[src/rtl/ysyx_23060236_rd_arbiter.sv]
// Round-robin read arbiter: NUM_M AXI-style read masters share one external AXI read port and the CLINT port.
// Optional CLINT address decode is enabled by defining YSYX_23060236_CLINT_EN; otherwise every request goes external.
module ysyx_23060236_rd_arbiter #(
    parameter int          NUM_M      = 2,
    parameter logic [31:0] CLINT_BASE = 32'h0200_0000,
    parameter logic [31:0] CLINT_MASK = 32'hFFFF_0000
) (
    input  logic                 clock,
    input  logic                 reset,
    // upstream masters
    input  logic [NUM_M-1:0]     m_arvalid,
    output logic [NUM_M-1:0]     m_arready,
    input  logic [32*NUM_M-1:0]  m_araddr,
    input  logic [8*NUM_M-1:0]   m_arlen,
    input  logic [3*NUM_M-1:0]   m_arsize,
    input  logic [2*NUM_M-1:0]   m_arburst,
    output logic [NUM_M-1:0]     m_rvalid,
    input  logic [NUM_M-1:0]     m_rready,
    output logic [31:0]          m_rdata,
    output logic [1:0]           m_rresp,
    output logic                 m_rlast,
    // external AXI read master
    output logic                 ext_arvalid,
    input  logic                 ext_arready,
    output logic [31:0]          ext_araddr,
    output logic [3:0]           ext_arid,
    output logic [7:0]           ext_arlen,
    output logic [2:0]           ext_arsize,
    output logic [1:0]           ext_arburst,
    input  logic                 ext_rvalid,
    output logic                 ext_rready,
    input  logic [31:0]          ext_rdata,
    input  logic [1:0]           ext_rresp,
    input  logic                 ext_rlast,
    // CLINT single-beat read port
    output logic                 clint_arvalid,
    input  logic                 clint_arready,
    output logic [31:0]          clint_araddr,
    input  logic                 clint_rvalid,
    output logic                 clint_rready,
    input  logic [31:0]          clint_rdata,
    input  logic [1:0]           clint_rresp
);

    localparam int              GW      = $clog2(NUM_M);
    localparam int              GW1     = GW + 1;
    localparam logic [GW:0]     NUM_M_W = GW1'(NUM_M);
    localparam logic [GW-1:0]   LAST_M  = GW'(NUM_M - 1);

    localparam logic [1:0] S_IDLE = 2'd0;
    localparam logic [1:0] S_ADDR = 2'd1;
    localparam logic [1:0] S_DATA = 2'd2;

    logic [1:0]    state_r;
    logic [1:0]    state_nx_s;
    logic [GW-1:0] grant_r;
    logic [GW-1:0] last_grant_r;
    logic          target_clint_r;
    logic [31:0]   araddr_r;
    logic [7:0]    arlen_r;
    logic [2:0]    arsize_r;
    logic [1:0]    arburst_r;

    logic [31:0]   araddr_a  [NUM_M];
    logic [7:0]    arlen_a   [NUM_M];
    logic [2:0]    arsize_a  [NUM_M];
    logic [1:0]    arburst_a [NUM_M];

    logic          pick_found_s;
    logic [GW-1:0] pick_idx_s;
    logic [GW:0]   cand_s;
    logic          hit_s;
    logic          clint_hit_s;
    logic          pick_clint_s;

    logic          addr_phase_s;
    logic          data_phase_s;
    logic          tgt_arready_s;
    logic          tgt_rvalid_s;
    logic          ar_fire_s;
    logic          r_last_fire_s;

    genvar gi;
    generate
        for (gi = 0; gi < NUM_M; gi++) begin : g_unpack
            assign araddr_a[gi]  = m_araddr[gi*32 +: 32];
            assign arlen_a[gi]   = m_arlen[gi*8 +: 8];
            assign arsize_a[gi]  = m_arsize[gi*3 +: 3];
            assign arburst_a[gi] = m_arburst[gi*2 +: 2];
        end
    endgenerate

    // Round-robin pick: first requester scanning upward from last_grant+1, wrapping at NUM_M.
    always_comb begin
        pick_found_s = 1'b0;
        pick_idx_s   = '0;
        cand_s       = '0;
        hit_s        = 1'b0;
        for (int off = 1; off <= NUM_M; off++) begin
            cand_s       = {1'b0, last_grant_r} + off[GW:0];
            cand_s       = (cand_s >= NUM_M_W) ? (cand_s - NUM_M_W) : cand_s;
            hit_s        = m_arvalid[cand_s[GW-1:0]] & ~pick_found_s;
            pick_idx_s   = hit_s ? cand_s[GW-1:0] : pick_idx_s;
            pick_found_s = pick_found_s | hit_s;
        end
    end

    assign clint_hit_s = ((araddr_a[pick_idx_s] & CLINT_MASK) == CLINT_BASE);

`ifdef YSYX_23060236_CLINT_EN
    assign pick_clint_s = clint_hit_s;
`else
    logic unused_clint_s;
    assign unused_clint_s = clint_hit_s;
    assign pick_clint_s   = 1'b0;
`endif

    // Phases are forced idle while reset is high so nothing leaks out before the state clears.
    assign addr_phase_s  = (state_r == S_ADDR) & ~reset;
    assign data_phase_s  = (state_r == S_DATA) & ~reset;
    assign tgt_arready_s = target_clint_r ? clint_arready : ext_arready;
    assign tgt_rvalid_s  = target_clint_r ? clint_rvalid : ext_rvalid;
    assign ar_fire_s     = addr_phase_s & tgt_arready_s;
    assign r_last_fire_s = data_phase_s & tgt_rvalid_s & m_rready[grant_r]
                         & (target_clint_r | ext_rlast);

    // Next-state logic for the IDLE -> ADDR -> DATA cycle.
    always_comb begin
        state_nx_s = state_r;
        case (state_r)
            S_IDLE:  state_nx_s = pick_found_s ? S_ADDR : S_IDLE;
            S_ADDR:  state_nx_s = ar_fire_s ? S_DATA : S_ADDR;
            S_DATA:  state_nx_s = r_last_fire_s ? S_IDLE : S_DATA;
            default: state_nx_s = S_IDLE;
        endcase
    end

    // State, grant bookkeeping and latched AR fields.
    always_ff @(posedge clock) begin
        if (reset) begin
            state_r        <= S_IDLE;
            grant_r        <= '0;
            last_grant_r   <= LAST_M;
            target_clint_r <= 1'b0;
            araddr_r       <= 32'h0000_0000;
            arlen_r        <= 8'h00;
            arsize_r       <= 3'b000;
            arburst_r      <= 2'b00;
        end else begin
            state_r <= state_nx_s;
            if ((state_r == S_IDLE) && pick_found_s) begin
                grant_r        <= pick_idx_s;
                target_clint_r <= pick_clint_s;
                araddr_r       <= araddr_a[pick_idx_s];
                arlen_r        <= arlen_a[pick_idx_s];
                arsize_r       <= arsize_a[pick_idx_s];
                arburst_r      <= arburst_a[pick_idx_s];
            end
            if (r_last_fire_s) begin
                last_grant_r <= grant_r;
            end
        end
    end

    assign ext_arvalid = addr_phase_s & ~target_clint_r;
    assign ext_araddr  = araddr_r;
    assign ext_arid    = 4'(grant_r);
    assign ext_arlen   = arlen_r;
    assign ext_arsize  = arsize_r;
    assign ext_arburst = arburst_r;
    assign ext_rready  = data_phase_s & ~target_clint_r & m_rready[grant_r];

`ifdef YSYX_23060236_CLINT_EN
    assign clint_arvalid = addr_phase_s & target_clint_r;
    assign clint_araddr  = araddr_r;
    assign clint_rready  = data_phase_s & target_clint_r & m_rready[grant_r];
`else
    assign clint_arvalid = 1'b0;
    assign clint_araddr  = 32'h0000_0000;
    assign clint_rready  = 1'b0;
`endif

    // Only the granted master sees ready/valid; CLINT beats always look like the last beat.
    always_comb begin
        m_arready          = '0;
        m_rvalid           = '0;
        m_arready[grant_r] = addr_phase_s & tgt_arready_s;
        m_rvalid[grant_r]  = data_phase_s & tgt_rvalid_s;
        m_rdata            = target_clint_r ? clint_rdata : ext_rdata;
        m_rresp            = target_clint_r ? clint_rresp : ext_rresp;
        m_rlast            = target_clint_r ? 1'b1 : ext_rlast;
    end

endmodule

[config.mk]
export PLATFORM = asap7
export DESIGN_NAME = ysyx_23060236_rd_arbiter
export DESIGN_NICKNAME = d
export VERILOG_FILES = /design/src/rtl/ysyx_23060236_rd_arbiter.sv
export SDC_FILE = /design/constraint.sdc
export NUM_CORES = 1
export LEC_CHECK = 0
export BUFFER_PORTS_ARGS = -buffer_cell BUFx2_ASAP7_75t_R
export CAP_MARGIN = 0
export CELL_PAD_IN_SITES_DETAIL_PLACEMENT = 0
export CELL_PAD_IN_SITES_GLOBAL_PLACEMENT = 2
export CORE_ASPECT_RATIO = 1.25
export CORE_MARGIN = 1
export CORE_UTILIZATION = 22
export CORNER = BC
export DETAILED_ROUTE_END_ITERATION = 6
export PLACE_DENSITY_LB_ADDON = 0.1
export SYNTH_ARGS = -nofsm -noshare
export SYNTH_HDL_FRONTEND = slang
export SYNTH_SLANG_ARGS = --single-unit
[constraint.sdc]
# times in ps, capacitances in fF
create_clock -name clock -period 190 [get_ports clock]
set_clock_uncertainty 15 [all_clocks]
set_input_delay 9.5 -clock clock [delete_from_list [all_inputs] [get_ports clock]]
set_output_delay 9.5 -clock clock [all_outputs]
set_load 10 [all_outputs]
# Word-level counts from Yosys, hierarchy flattened
# Cells that the tools add are included.
op_classes:
  n_addsub: 4
  order_cmp: 7
  n_eq_ne: 2
  mux: 28
  bitwise: 14
  reduce_logical: 3
ops:
  columns: ["op", "count"]
  rows:
  - ["$mux 32", 3]
  - ["$mux 8", 3]
  - ["$mux 1", 12]
  - ["$mux 2", 5]
  - ["$mux 3", 3]
  - ["$and 1x1->1", 8]
  - ["$ge 2x2->1 const B", 3]
  - ["$lt 1x2->1 const B", 3]
  - ["$pmux 2 s3", 1]
  - ["$and 2x2->2", 2]
  - ["$add 1x1->2 const B", 1]
  - ["$add 1x2->2 const B", 1]
  - ["$eq 2x1->1 const B", 1]
  - ["$eq 2x2->1 const B", 1]
  - ["$logic_and 1x1->1", 2]
  - ["$logic_not 2->1", 1]
  - ["$not 1->1", 2]
  - ["$not 1->2", 1]
  - ["$sub 1x1->1 const B", 2]
  - ["$demux 1 s1", 1]
  - ["$ge 1x1->1 const B", 1]
  - ["$or 1x1->1", 1]
totals:
  register_bits: 49
  inputBits: 169

# Depth between registers and ports, before layout
# Gate-level depths: netlist (run 1).
logic_depth:
  depth_word: 12
  mapped_depth: 6
  depth_no_buf: 4

# Worst setup path before layout (run 1)
# No wires, ideal clock.
synth_path:
  kind: "reg2out"
  from: "register state_r[0]"
  to: "output port m_arready[0]"
  arrival_ps: 160.7
  t_required_ps: 165.5
  slack_ps: 4.8
  stages_incl_launch_ff: 4
  path_cell_list: "DFFHQNx1 > INVx1 > AND3x1 > AND3x1"
synth_between:
  elab_chain_cells: 4
synth_rtl:
  columns: ["item", "line", "text"]
  rows:
  - ["start, declared", "54", "logic [1:0] state_r;"]
  - ["start signal, assigned", "150", "state_r <= state_nx_s;"]
  - ["$eq 2x1->1", "119", "assign addr_phase_s = (state_r == S_ADDR) & ~reset;"]
  - ["$and 1x1->1", "119", null]
  - ["via ext_arvalid", "23", "output logic ext_arvalid,"]
  - ["$and 1x1->1", "187", "m_arready[grant_r] = addr_phase_s & tgt_arready_s;"]
  - ["$and 2x2->2 (no source line)", null, null]
  - ["end, declared", "12", "output logic [NUM_M-1:0] m_arready,"]
# The timed path passes the listed nets, and every way through them passes these cells.

# Worst setup path after layout (run 1)
layout_path:
  from: "register grant_r"
  to: "output port ext_rready"
layout_between:
  elab_chain_cells: 3
layout_rtl:
  columns: ["item", "line", "text"]
  rows:
  - ["start, declared", "56", "logic [GW-1:0] grant_r;"]
  - ["start signal, assigned", "152", "grant_r <= pick_idx_s;"]
  - ["$mux 1 (not written as such) (2 in a row)", "171", "assign ext_rready = data_phase_s & ~target_clint_r & m_rready[grant_r];"]
  - ["$and 1x1->1", "171", null]
  - ["end, declared", "31", "output logic ext_rready,"]
# Every way passes these cells. The select of a mux whose other input is x is not followed.

==> summary.txt, run 1 <==
=================================================================================
Combinational family with the most area after synthesis ............ compound AO/OA/AOI/OAI gates
Dpl cell area ......................................................     55.6 um2
Wire length reported by the detailed router ........................      1410 um
Hold violation count in the final report ...........................            0
Max-slew violations ................................................            0
Register-to-register setup slack ...................................         9 ps
Yosys synthesis warning count ......................................            1
Total non-filler cell area in the finished layout ..................     64.5 um2
Final global-route overflow total ..................................            0
Stage delay of the slowest cell on the critical path ...............        49 ps
Wire length of the first global-routing pass .......................      2110 um
Cell with the largest stage delay on the worst path ................     DFFHQNx1
Reg-to-Reg End ..................................................... ext_araddr[2]$_SDFFE_PP0P_
Instance count after placement with tap cells included .............          629
Routability congestion estimate from global placement ..............        0.528
Post-route total power .............................................      1.35 mW
Top FF cell, synth .................................................     DFFHQNx1
Detailed Route Iter0 Violations ....................................          126
Rows ...............................................................           59
Max Fanout on Critical Path ........................................            5
Maximum vdd ir drop ................................................    0.00404 V
Number of H-tree levels ............................................            2
Clock transition at the registers of the reported paths ............        21 ps
Top achievable clock speed .........................................     5100 MHz
Total of buffers placed on input and output ports ..................          151
Launch instance of the worst register-to-register path ............. state_r[0]$_SDFF_PP0_
Count of unique library cells instantiated by Yosys ................           21
Width of the chip ..................................................      15.0 um
Full die area ......................................................      273 um2
Mean area per synthesized cell .....................................    0.112 um2
Share of the yosys chip area belonging to registers ................        30.8%
Post-synth design cell area ........................................     46.4 um2
CTS root buffer ....................................................        BUFx4
Final design utilization ...........................................        31.2%
Clock latency of the later-clocked register in the worst-skew pair .        44 ps
Die height .........................................................      18.2 um
Synthesized instance count .........................................          416
WP data arrival ....................................................       171 ps
Async set-or-reset flop fraction in the synthesized netlist ........           0%
Growth of design area from synthesis to finish .....................        39.0%
Routed WL per cell .................................................      1.91 um
Ant. Diodes ........................................................            0
Tcrit/Tclk final ...................................................         103%
Headroom to the max-slew limit .....................................        78.6%
Post-route DRC violation count .....................................            0
Number of buffers created by CTS ...................................            5
Number of global-route vias before repair ..........................         4440
XOR/XNOR share of the synthesized area .............................           0%
Failing checks ..................................................... negative setup slack
Total leakage power ................................................      38.2 nW
Simple-Gate Fraction of Synth Area .................................        11.7%
Element type at the critical path end .............................. primary output
R2r worst-path depth ...............................................            5
TritonCTS clock tree ...............................................        built
Largest net degree at the start of global routing ..................           55
Ratio of cells with drive above 1 in the final layout ..............        61.4%
CP startpoint kind .................................................     register
Setup-violating endpoint count in the final report .................            5
Post-route worst setup slack .......................................     -5.94 ps
Final-stage net count ..............................................          791
Antenna-violating nets left ........................................            0
Worst Max-Slew Pin Slew ............................................      68.6 ps
Vias ...............................................................         4295
Setup repair after global routing missed its margin ................          yes
Worst path cell trace .............................................. AND2x2 > AOI21x1 > OR4x1 > INVx1 > BUFx6f
Count of non-filler cells in the finished layout ...................          740
Power density normalized to cell area .............................. 20900 mW/mm2
#FFs+latches synth .................................................           49
Detailed Place HPWL ................................................      1020 um
Required time reported for the critical path endpoint ..............       166 ps
Classification of the worst setup path .............................      reg2out
Max clock buf depth ................................................            2
Number of max-cap violations .......................................            0
Combined global-route utilization of all metal layers ..............        6.15%
Worst min-delay path category ......................................       in2reg
Detailed-router iteration count before antenna repair ..............            4
Endpoint of the most critical setup path ...........................   ext_rready
First element of the critical path ................................. grant_r$_SDFFE_PP0P_
Adder-cell area share of the yosys netlist .........................           0%
Total Neg Setup Slack ..............................................     -24.4 ps
Ratio of routed vias to standard cells .............................         5.80
Post-layout min period .............................................       196 ps
Clk sinks ..........................................................           49
Ports placed on the boundary .......................................          293
Core ar. ...........................................................      206 um2
Initial Util .......................................................        22.5%
Result of the run .................................................. finished with violations
Area fraction in compound gates after synthesis ....................        33.8%
=================================================================================
per-layer routing:
metal  track usage (%)  wire (um)
M4                2.47        133
M5                3.51        132
M6              0.0907          0
M3                12.1        627
M7                   0          0
M2                12.1        520
synth_stat cells, types with 2 or more instances:
cell type	n	area, um2
AND2x2	7	0.612
DFFHQNx1	49	14.3
BUFx4f	6	0.700
BUFx3	6	0.525
AO21x1	46	4.02
BUFx2	88	6.42
INVx1	52	2.27
AOI21x1	2	0.233
OAI21x1	3	0.350
AND3x1	4	0.350
OR4x1	2	0.204
BUFx6f	7	1.02
NAND2x1	45	3.94
OA211x2	92	10.7
how the worst min path moves through the flow:
stage             startpoint                          end  depth (start not counted)  slack (ps)
5_1_grt         m_araddr[53]  ext_araddr[21]$_SDFFE_PP0P_                          4           1
3_3_place_gp   ext_rdata[10]                  m_rdata[10]                          0           4
4_1_cts                reset    last_grant_r$_SDFFE_PP1P_                          6           1
6_report        m_araddr[56]  ext_araddr[24]$_SDFFE_PP0P_                          4           3
2_1_floorplan      ext_rlast    last_grant_r$_SDFFE_PP1P_                          3           8
3_5_place_dp   ext_rdata[10]                  m_rdata[10]                          0           4
state kept, by name, indices dropped and copies added (netlist names):
name / cells
ext_araddr: 32
ext_arburst: 2
ext_arlen: 8
ext_arsize: 3
grant_r: 1
last_grant_r: 1
state_r: 2
per-stage QoR:
stage,setup slack [ps],hold slack [ps]
floorplan,4.77,8.28
global placement,20.8,4.21
detailed placement,20.0,4.21
CTS,-8.73,1.25
global route,-13.5,1.07
finish,-5.94,2.87
cells in the final DEF (no fill, tap or decap), drive strengths merged:
cell type / n
AND2: 7
AND3: 4
AND4: 1
AND5: 1
AO21: 46
AOI21: 2
BUF: 277
DFFHQN: 49
INV: 53
NAND2: 45
OA21: 1
OA211: 92
OA31: 1
OAI21: 3
OR3: 1
OR4: 2
TIELO: 37
cells by family (layout without fill, tap and decap cells):
group                  count (synthesis)  in the layout
AO/OA/AOI/OAI                        145            145
flip-flops                            49             49
AND/OR/NAND/NOR                       61             61
buffers and inverters                160            330
other                                  1             37
critical path: cells and delay by family (launching register included):
kind | cells | cell delay (ps)
AOI/OAI and AO/OA | 1 | 8
buffers and inverters | 2 | 26
DFF | 1 | 49
and+or+nand+nor | 2 | 42
layout make-up:
class | instances | area (um2)
clock buffers | 7 | 0.700
flip-flops and latches | 49 | 14.3
repair buffers | 270 | 20.9
multi-input cells | 206 | 21.2
fillers | 1107 | 142
inverters | 53 | 2.38
tie cells | 37 | 1.62
well taps | 118 | 3.44
report_power, final:
part	internal, mW	leakage (nW)	switching [mW]	total [mW]
logic	0.252	29.8	0.395	0.647
clock network	0.0831	0.511	0.124	0.208
registers	0.459	7.82	0.0344	0.493
timing repair:
item                                    4_1_cts  5_1_grt
gates resized for setup                      19        1
endpoints found under the hold margin        48        0
endpoints found under the setup margin        6        5
pin swaps                                     6        2
setup buffers                                 4        1
hold buffers                                100        0
Power figures use the tool's default switching activity.
==> run 2, diff against run 1 <==
ABC_AREA = 1   (was not set)
CORE_UTILIZATION = 21   (was 22)
==> summary.txt, run 2 <==
==================================================================================
Worst min-delay path category .......................................       in2reg
Minimum hold slack ..................................................     -1.89 ps
Stage delay of the slowest cell on the critical path ................        40 ps
Combined flip-flop and latch cell area ..............................     14.3 um2
Async set-or-reset flop fraction in the synthesized netlist .........           0%
Routability congestion estimate from global placement ...............        0.517
Wire length of the first global-routing pass ........................      2170 um
Setup repair after global routing missed its margin .................          yes
TritonCTS clock tree ................................................        built
Routed WL per cell ..................................................      1.41 um
WP depth ............................................................            5
Detailed-router iteration count before antenna repair ...............            2
Post-route total power ..............................................      1.45 mW
Vias ................................................................         4946
Power density normalized to cell area ............................... 17700 mW/mm2
Final-stage net count ...............................................         1050
Dpl cell area .......................................................     57.3 um2
Number of H-tree levels .............................................            2
Maximum vdd ir drop .................................................    0.00360 V
Number of global-route vias before repair ...........................         4708
Largest net degree at the start of global routing ...................           32
Die height ..........................................................      18.8 um
Required time reported for the critical path endpoint ...............       166 ps
Share of the yosys chip area belonging to registers .................        30.0%
Worst path cell trace ............................................... BUFx3 > BUFx6f > NOR3x2 > AND3x1 > BUFx6f
Clk sinks ...........................................................           49
Ports placed on the boundary ........................................          293
R2r worst-path depth ................................................            8
Cell with the largest stage delay on the worst path .................     DFFHQNx1
Count of non-filler cells in the finished layout ....................         1005
Wire length reported by the detailed router .........................      1420 um
Total of buffers placed on input and output ports ...................          151
Antenna-violating nets left .........................................            0
Clock latency of the later-clocked register in the worst-skew pair ..        44 ps
Mean area per synthesized cell ......................................    0.105 um2
Result of the run ................................................... finished with violations
WP data arrival .....................................................       171 ps
Most frequent cell after synthesis ..................................        INVx1
First element of the critical path .................................. state_r[1]$_SDFF_PP0_
Hold violation count in the final report ............................            9
Setup-violating endpoint count in the final report ..................            5
Area taken by multi-input logic gates ...............................     21.2 um2
CTS root buffer .....................................................        BUFx4
Initial Util ........................................................        21.2%
Crit-path most repeated cell ........................................       BUFx6f
Classification of the worst setup path ..............................      reg2out
Yosys synthesis warning count .......................................            1
Rows ................................................................           62
Post-route DRC violation count ......................................            0
Number of buffers created by CTS ....................................            5
Core ar. ............................................................      224 um2
Count of unique library cells instantiated by Yosys .................           22
Total leakage power .................................................      47.5 nW
Instance count after placement with tap cells included ..............          681
Full die area .......................................................      291 um2
Width of the chip ...................................................      15.5 um
Top FF cell, synth ..................................................     DFFHQNx1
Max clock buf depth .................................................            2
Number of max-cap violations ........................................            0
Delay-heaviest family, CP ........................................... buffers and inverters
Biggest area contributors in the synthesized netlist ................ DFFHQNx1 (30%), BUFx2 (13%), AOI21x1 (12%)
Combined global-route utilization of all metal layers ...............        5.78%
Detailed Route Iter0 Violations .....................................           47
Element type at the critical path end ............................... primary output
Post-synth top area cell ............................................     DFFHQNx1
Worst slack at placement ............................................      20.1 ps
Worst Max-Slew Pin Slew .............................................      66.4 ps
Reg-to-Reg End ...................................................... ext_araddr[29]$_SDFFE_PP0P_
Register-to-register setup slack ....................................         9 ps
Ant. Diodes .........................................................            0
Flip-flop count of the largest register, all copies and words added .           32
Growth of design area from synthesis to finish ......................        72.3%
Tcrit/Tclk final ....................................................         103%
Post-synth design cell area .........................................     47.6 um2
Most common cell after layout, fill and taps aside ..................        BUFx2
Buffering stage count on the worst path with inverters included .....            3
Synthesized instance count ..........................................          454
Detailed Place HPWL .................................................      1000 um
Clock transition at the registers of the reported paths .............        22 ps
#FFs+latches synth ..................................................           49
Headroom to the max-slew limit ......................................        79.3%
Commonest non-fill, non-tap cells in the layout ..................... BUFx2 (456), INVx1 (93), NAND2x1 (50)
Post-layout min period ..............................................       196 ps
Ratio of cells with drive above 1 in the final layout ...............        62.7%
Ratio of routed vias to standard cells ..............................         4.92
Most frequent cells after synthesis ................................. INVx1 (94), BUFx2 (87), NAND2x1 (52), DFFHQNx1 (49)
Endpoint of the most critical setup path ............................  m_rvalid[0]
Max-slew violations .................................................            0
Top achievable clock speed ..........................................     5110 MHz
Launch instance of the worst register-to-register path .............. state_r[0]$_SDFF_PP0_
Proportion of netlist area held by the largest area contributor .....        30.0%
Max Fanout on Critical Path .........................................            4
Post-route worst setup slack ........................................     -5.58 ps
Final global-route overflow total ...................................            0
Filler cell count ...................................................         1244
Failing checks ...................................................... negative hold slack, negative setup slack
Total non-filler cell area in the finished layout ...................     82.0 um2
CP startpoint kind ..................................................     register
==================================================================================
==> run 2: worst min path at each step <==
stage	start	endpoint	slack, ps	cells after the start
3_3_place_gp	ext_rdata[11]	m_rdata[11]	4	0
3_5_place_dp	ext_rdata[11]	m_rdata[11]	4	0
6_report	m_rready[1]	last_grant_r$_SDFFE_PP1P_	-2	7
2_1_floorplan	m_araddr[63]	ext_araddr[31]$_SDFFE_PP0P_	-0.5	2
5_1_grt	m_araddr[63]	ext_araddr[31]$_SDFFE_PP0P_	-2	6
4_1_cts	ext_arready	state_r[0]$_SDFF_PP0_	-32	3
==> run 2: tightest hold or removal path: stages <==
cell,delay (ps)
BUFx2,10
NAND2x1,6
NAND2x1,9
NAND3x1,9
AOI21x1,9
NAND2x1,5
BUFx2,12
==> run 2: per-layer routing <==
| layer | part of all wire, % | GRT usage [%] | wire length, um | up-vias |
|---|---|---|---|---|
| M7 | 0 | 0 | 0 | - |
| M6 | 0.071 | 0.129 | 1 | 0 |
| M5 | 7.5 | 3.03 | 106 | 12 |
| M4 | 7.3 | 2.69 | 104 | 158 |
| M3 | 49 | 11.7 | 689 | 225 |
| M2 | 36 | 10.8 | 515 | 2423 |
| M1 | - | - | - | 2128 |
==> run 2: area by class of cell <==
type	count	area share, %
inverter	96	5.21
multi-input combinational	209	25.9
timing repair buffer	483	44.2
tap	124	4.41
sequential	49	17.4
tie	37	1.97
clock buffer	7	0.853
==> run 2: repair_timing <==
action	in CTS	in global routing
setup buffers	7	0
hold buffers	142	168
pin swaps	5	1
endpoints found under the hold margin	49	49
gates resized for setup	21	3
setup endpoints to repair	6	7
==> run 2: power by group <==
| part | internal (mW) | switching (mW) | total, mW |
|---|---|---|---|
| Clock | 0.0832 | 0.132 | 0.215 |
| Combinational | 0.313 | 0.441 | 0.753 |
| Sequential | 0.454 | 0.0277 | 0.482 |
| Total | 0.850 | 0.600 | 1.45 |
==> run 2: cell families after synthesis <==
kind of cell | synth area share (%)
AOI/OAI and AO/OA | 30.8
buffers and inverters | 26.3
DFF | 30.0
other | 0.0919
and+or+nand+nor | 12.8
==> run 2: per-stage QoR <==
step	TNS, ps	util, %
2_1_floorplan	0	-
3_3_place_gp	0	25.6
3_5_place_dp	0	25.6
4_1_cts	-33.0	31.1
5_1_grt	-60.7	36.6
6_report	-20.2	36.6
==> run 3, diff against run 2 <==
BUFFER_PORTS_ARGS = not set   (was -buffer_cell BUFx2_ASAP7_75t_R)
CORE_UTILIZATION = 33   (was 21)
CTS_BUF_LIST = BUFx8_ASAP7_75t_R   (was not set)
DONT_BUFFER_PORTS = 1   (was not set)
==> summary.txt, run 3 (synthesis results as in run 2) <==
==================================================================================
Post-layout min period ..............................................       185 ps
Core ar. ............................................................      141 um2
Filler cell count ...................................................          792
Comb pwr share ......................................................        45.8%
Psw .................................................................     0.574 mW
Detailed-router iteration count before antenna repair ...............            3
Clock latency of the later-clocked register in the worst-skew pair ..        38 ps
Routed WL per cell ..................................................      1.59 um
Count of non-filler cells in the finished layout ....................          740
End of the worst hold path .......................................... ext_araddr[30]$_SDFFE_PP0P_
Headroom to the max-slew limit ......................................        56.0%
Stage delay of the slowest cell on the critical path ................        42 ps
Final-stage net count ...............................................          810
Antenna-violating nets left .........................................            0
Initial Util ........................................................        33.6%
WL M3 ...............................................................       569 um
Register share of total power .......................................        35.1%
Ports placed on the boundary ........................................          293
Switching Share .....................................................        41.6%
Most common cell after layout, fill and taps aside ..................        BUFx2
Routability congestion estimate from global placement ...............        0.524
Power Internal ......................................................     0.804 mW
Cell with the largest stage delay on the worst path .................     DFFHQNx1
Top sig layer .......................................................           M6
Reg-to-Reg End ...................................................... ext_araddr[30]$_SDFFE_PP0P_
Total length of routed M4 wires .....................................       121 um
Worst path cell trace ............................................... BUFx3 > NAND2x2 > NOR2x2 > INVx3 > BUFx6f > AO21x1 > AOI21x1 > BUFx2
R2r worst-path depth ................................................            8
Clk sinks ...........................................................           49
WP data arrival .....................................................       202 ps
Worst hold path depth ...............................................            4
Flip-flop count of the largest register, all copies and words added .           32
Rows ................................................................           49
Total leakage power .................................................      35.8 nW
Ant. Diodes .........................................................            0
Register-to-register setup slack ....................................         5 ps
Growth of design area from synthesis to finish ......................        33.1%
Top achievable clock speed ..........................................     5390 MHz
Buffering stage count on the worst path with inverters included .....            4
Start point of the worst hold path .................................. m_araddr[30]
Failing checks ...................................................... negative hold slack
Total of buffers placed on input and output ports ...................            0
Hold violation count in the final report ............................           48
CTS root buffer .....................................................        BUFx8
Ratio of routed vias to standard cells ..............................         5.51
Classification of the worst setup path ..............................      reg2reg
Post-route M2 wirelength ............................................       377 um
Clock power share ...................................................        19.1%
Minimum hold slack ..................................................     -19.4 ps
Max clock buf depth .................................................            2
Required time reported for the critical path endpoint ...............       207 ps
Largest net degree at the start of global routing ...................           48
TritonCTS clock tree ................................................        built
Result of the run ................................................... finished with violations
Power density normalized to cell area ............................... 21800 mW/mm2
Number of max-cap violations ........................................            0
Die height ..........................................................      15.4 um
Vias ................................................................         4076
Launch instance of the worst register-to-register path .............. state_r[0]$_SDFF_PP0_
Detailed Place HPWL .................................................       791 um
Tcrit/Tclk final ....................................................        97.6%
Instance count after placement with tap cells included ..............          501
Number of H-tree levels .............................................            2
Setup repair after global routing missed its margin .................          yes
Number of buffers created by CTS ....................................            5
Full die area .......................................................      197 um2
Max-slew violations .................................................            0
Element type at the critical path end ...............................     register
Commonest non-fill, non-tap cells in the layout ..................... BUFx2 (228), INVx1 (94), NAND2x1 (50)
Detailed Route Iter0 Violations .....................................           35
Total Neg Setup Slack ...............................................         0 ps
Wire length reported by the detailed router .........................      1180 um
Post-route DRC violation count ......................................            0
Ratio of cells with drive above 1 in the final layout ...............        48.8%
Max Fanout on Critical Path .........................................           24
Maximum vdd ir drop .................................................    0.00682 V
Wire length of the first global-routing pass ........................      1710 um
Clock transition at the registers of the reported paths .............        14 ps
Final global-route overflow total ...................................            0
Number of global-route vias before repair ...........................         3733
Setup-violating endpoint count in the final report ..................            0
Delay-heaviest family, CP ........................................... buffers and inverters
Combined global-route utilization of all metal layers ...............        6.76%
CP startpoint kind ..................................................     register
Worst Max-Slew Pin Slew .............................................       141 ps
Width of the chip ...................................................      12.7 um
Worst min-delay path category .......................................       in2reg
==================================================================================
==> run 3: worst max path at each step <==
stage	start	endpoint	slack, ps	cells after the start
finish	state_r[0]$_SDFF_PP0_	ext_araddr[30]$_SDFFE_PP0P_	5	8
global route	state_r[1]$_SDFF_PP0_	ext_rready	-0.6	4
CTS	state_r[1]$_SDFF_PP0_	m_rvalid[0]	0.4	3
detailed placement	state_r[0]$_SDFF_PP0_	ext_araddr[8]$_SDFFE_PP0P_	23	6
global placement	state_r[0]$_SDFF_PP0_	ext_araddr[8]$_SDFFE_PP0P_	20	6
floorplan	state_r[0]$_SDFF_PP0_	m_arready[0]	15	5
==> run 3: power groups by stage <==
stage                     Clock (mW)  Combinational (mW)  Sequential (mW)
after global placement             0               0.490            0.497
after detailed placement           0               0.490            0.497
final                          0.263               0.631            0.484
after floorplan                    0               0.582            0.494
after CTS                      0.269               0.553            0.485
after global routing           0.278               0.655            0.487
==> run 3: per-layer routing <==
metal	up-vias	track usage (%)
M2	1975	12.2
M7	-	0
M1	1650	-
M4	155	3.73
M6	0	0.131
M3	288	12.9
M5	8	4.46
==> run 3: repair_timing <==
item | in CTS | in global routing
hold endpoints to repair | 49 | 49
hold buffers | 104 | 124
setup endpoints to repair | 5 | 4
setup buffers | 2 | 1
pin swaps | 0 | 0
gates resized for setup | 2 | 4
==> run 3: cell type report <==
cell class	instances	area, um2	area share [%]
Sequential cell	49	14.3	22.6
Clock buffer	5	0.875	1.38
Multi-Input combinational cell	209	21.1	33.3
Timing Repair Buffer	243	18.2	28.7
Tap cell	98	2.86	4.51
Inverter	96	4.26	6.72
Tie cell	37	1.62	2.56
Clock inverter	3	0.160	0.253
==> run 3: through the flow <==
step / instance area [um2] / hold slack, ps / util, % / setup slack (ps) / power, mW
after floorplan: 49.4 / -0.542 / - / 14.7 / 1.08
after detailed placement: 45.3 / -0.0336 / 32.0 / 22.6 / 0.988
after CTS: 54.1 / -33.4 / 38.2 / 0.356 / 1.31
after global routing: 63.3 / -19.9 / 44.8 / -0.604 / 1.42
final: 63.3 / -19.4 / 44.8 / 4.50 / 1.38
after global placement: 45.3 / -0.212 / 32.0 / 20.0 / 0.986
==> run 3: worst register-to-register path, stage delays in order (launching register included) <==
cell and delay [ps]:
DFFHQNx1 42, BUFx3 19, NAND2x2 8, NOR2x2 11, INVx3 13, BUFx6f 21
AO21x1 30, AOI21x1 9, BUFx2 13
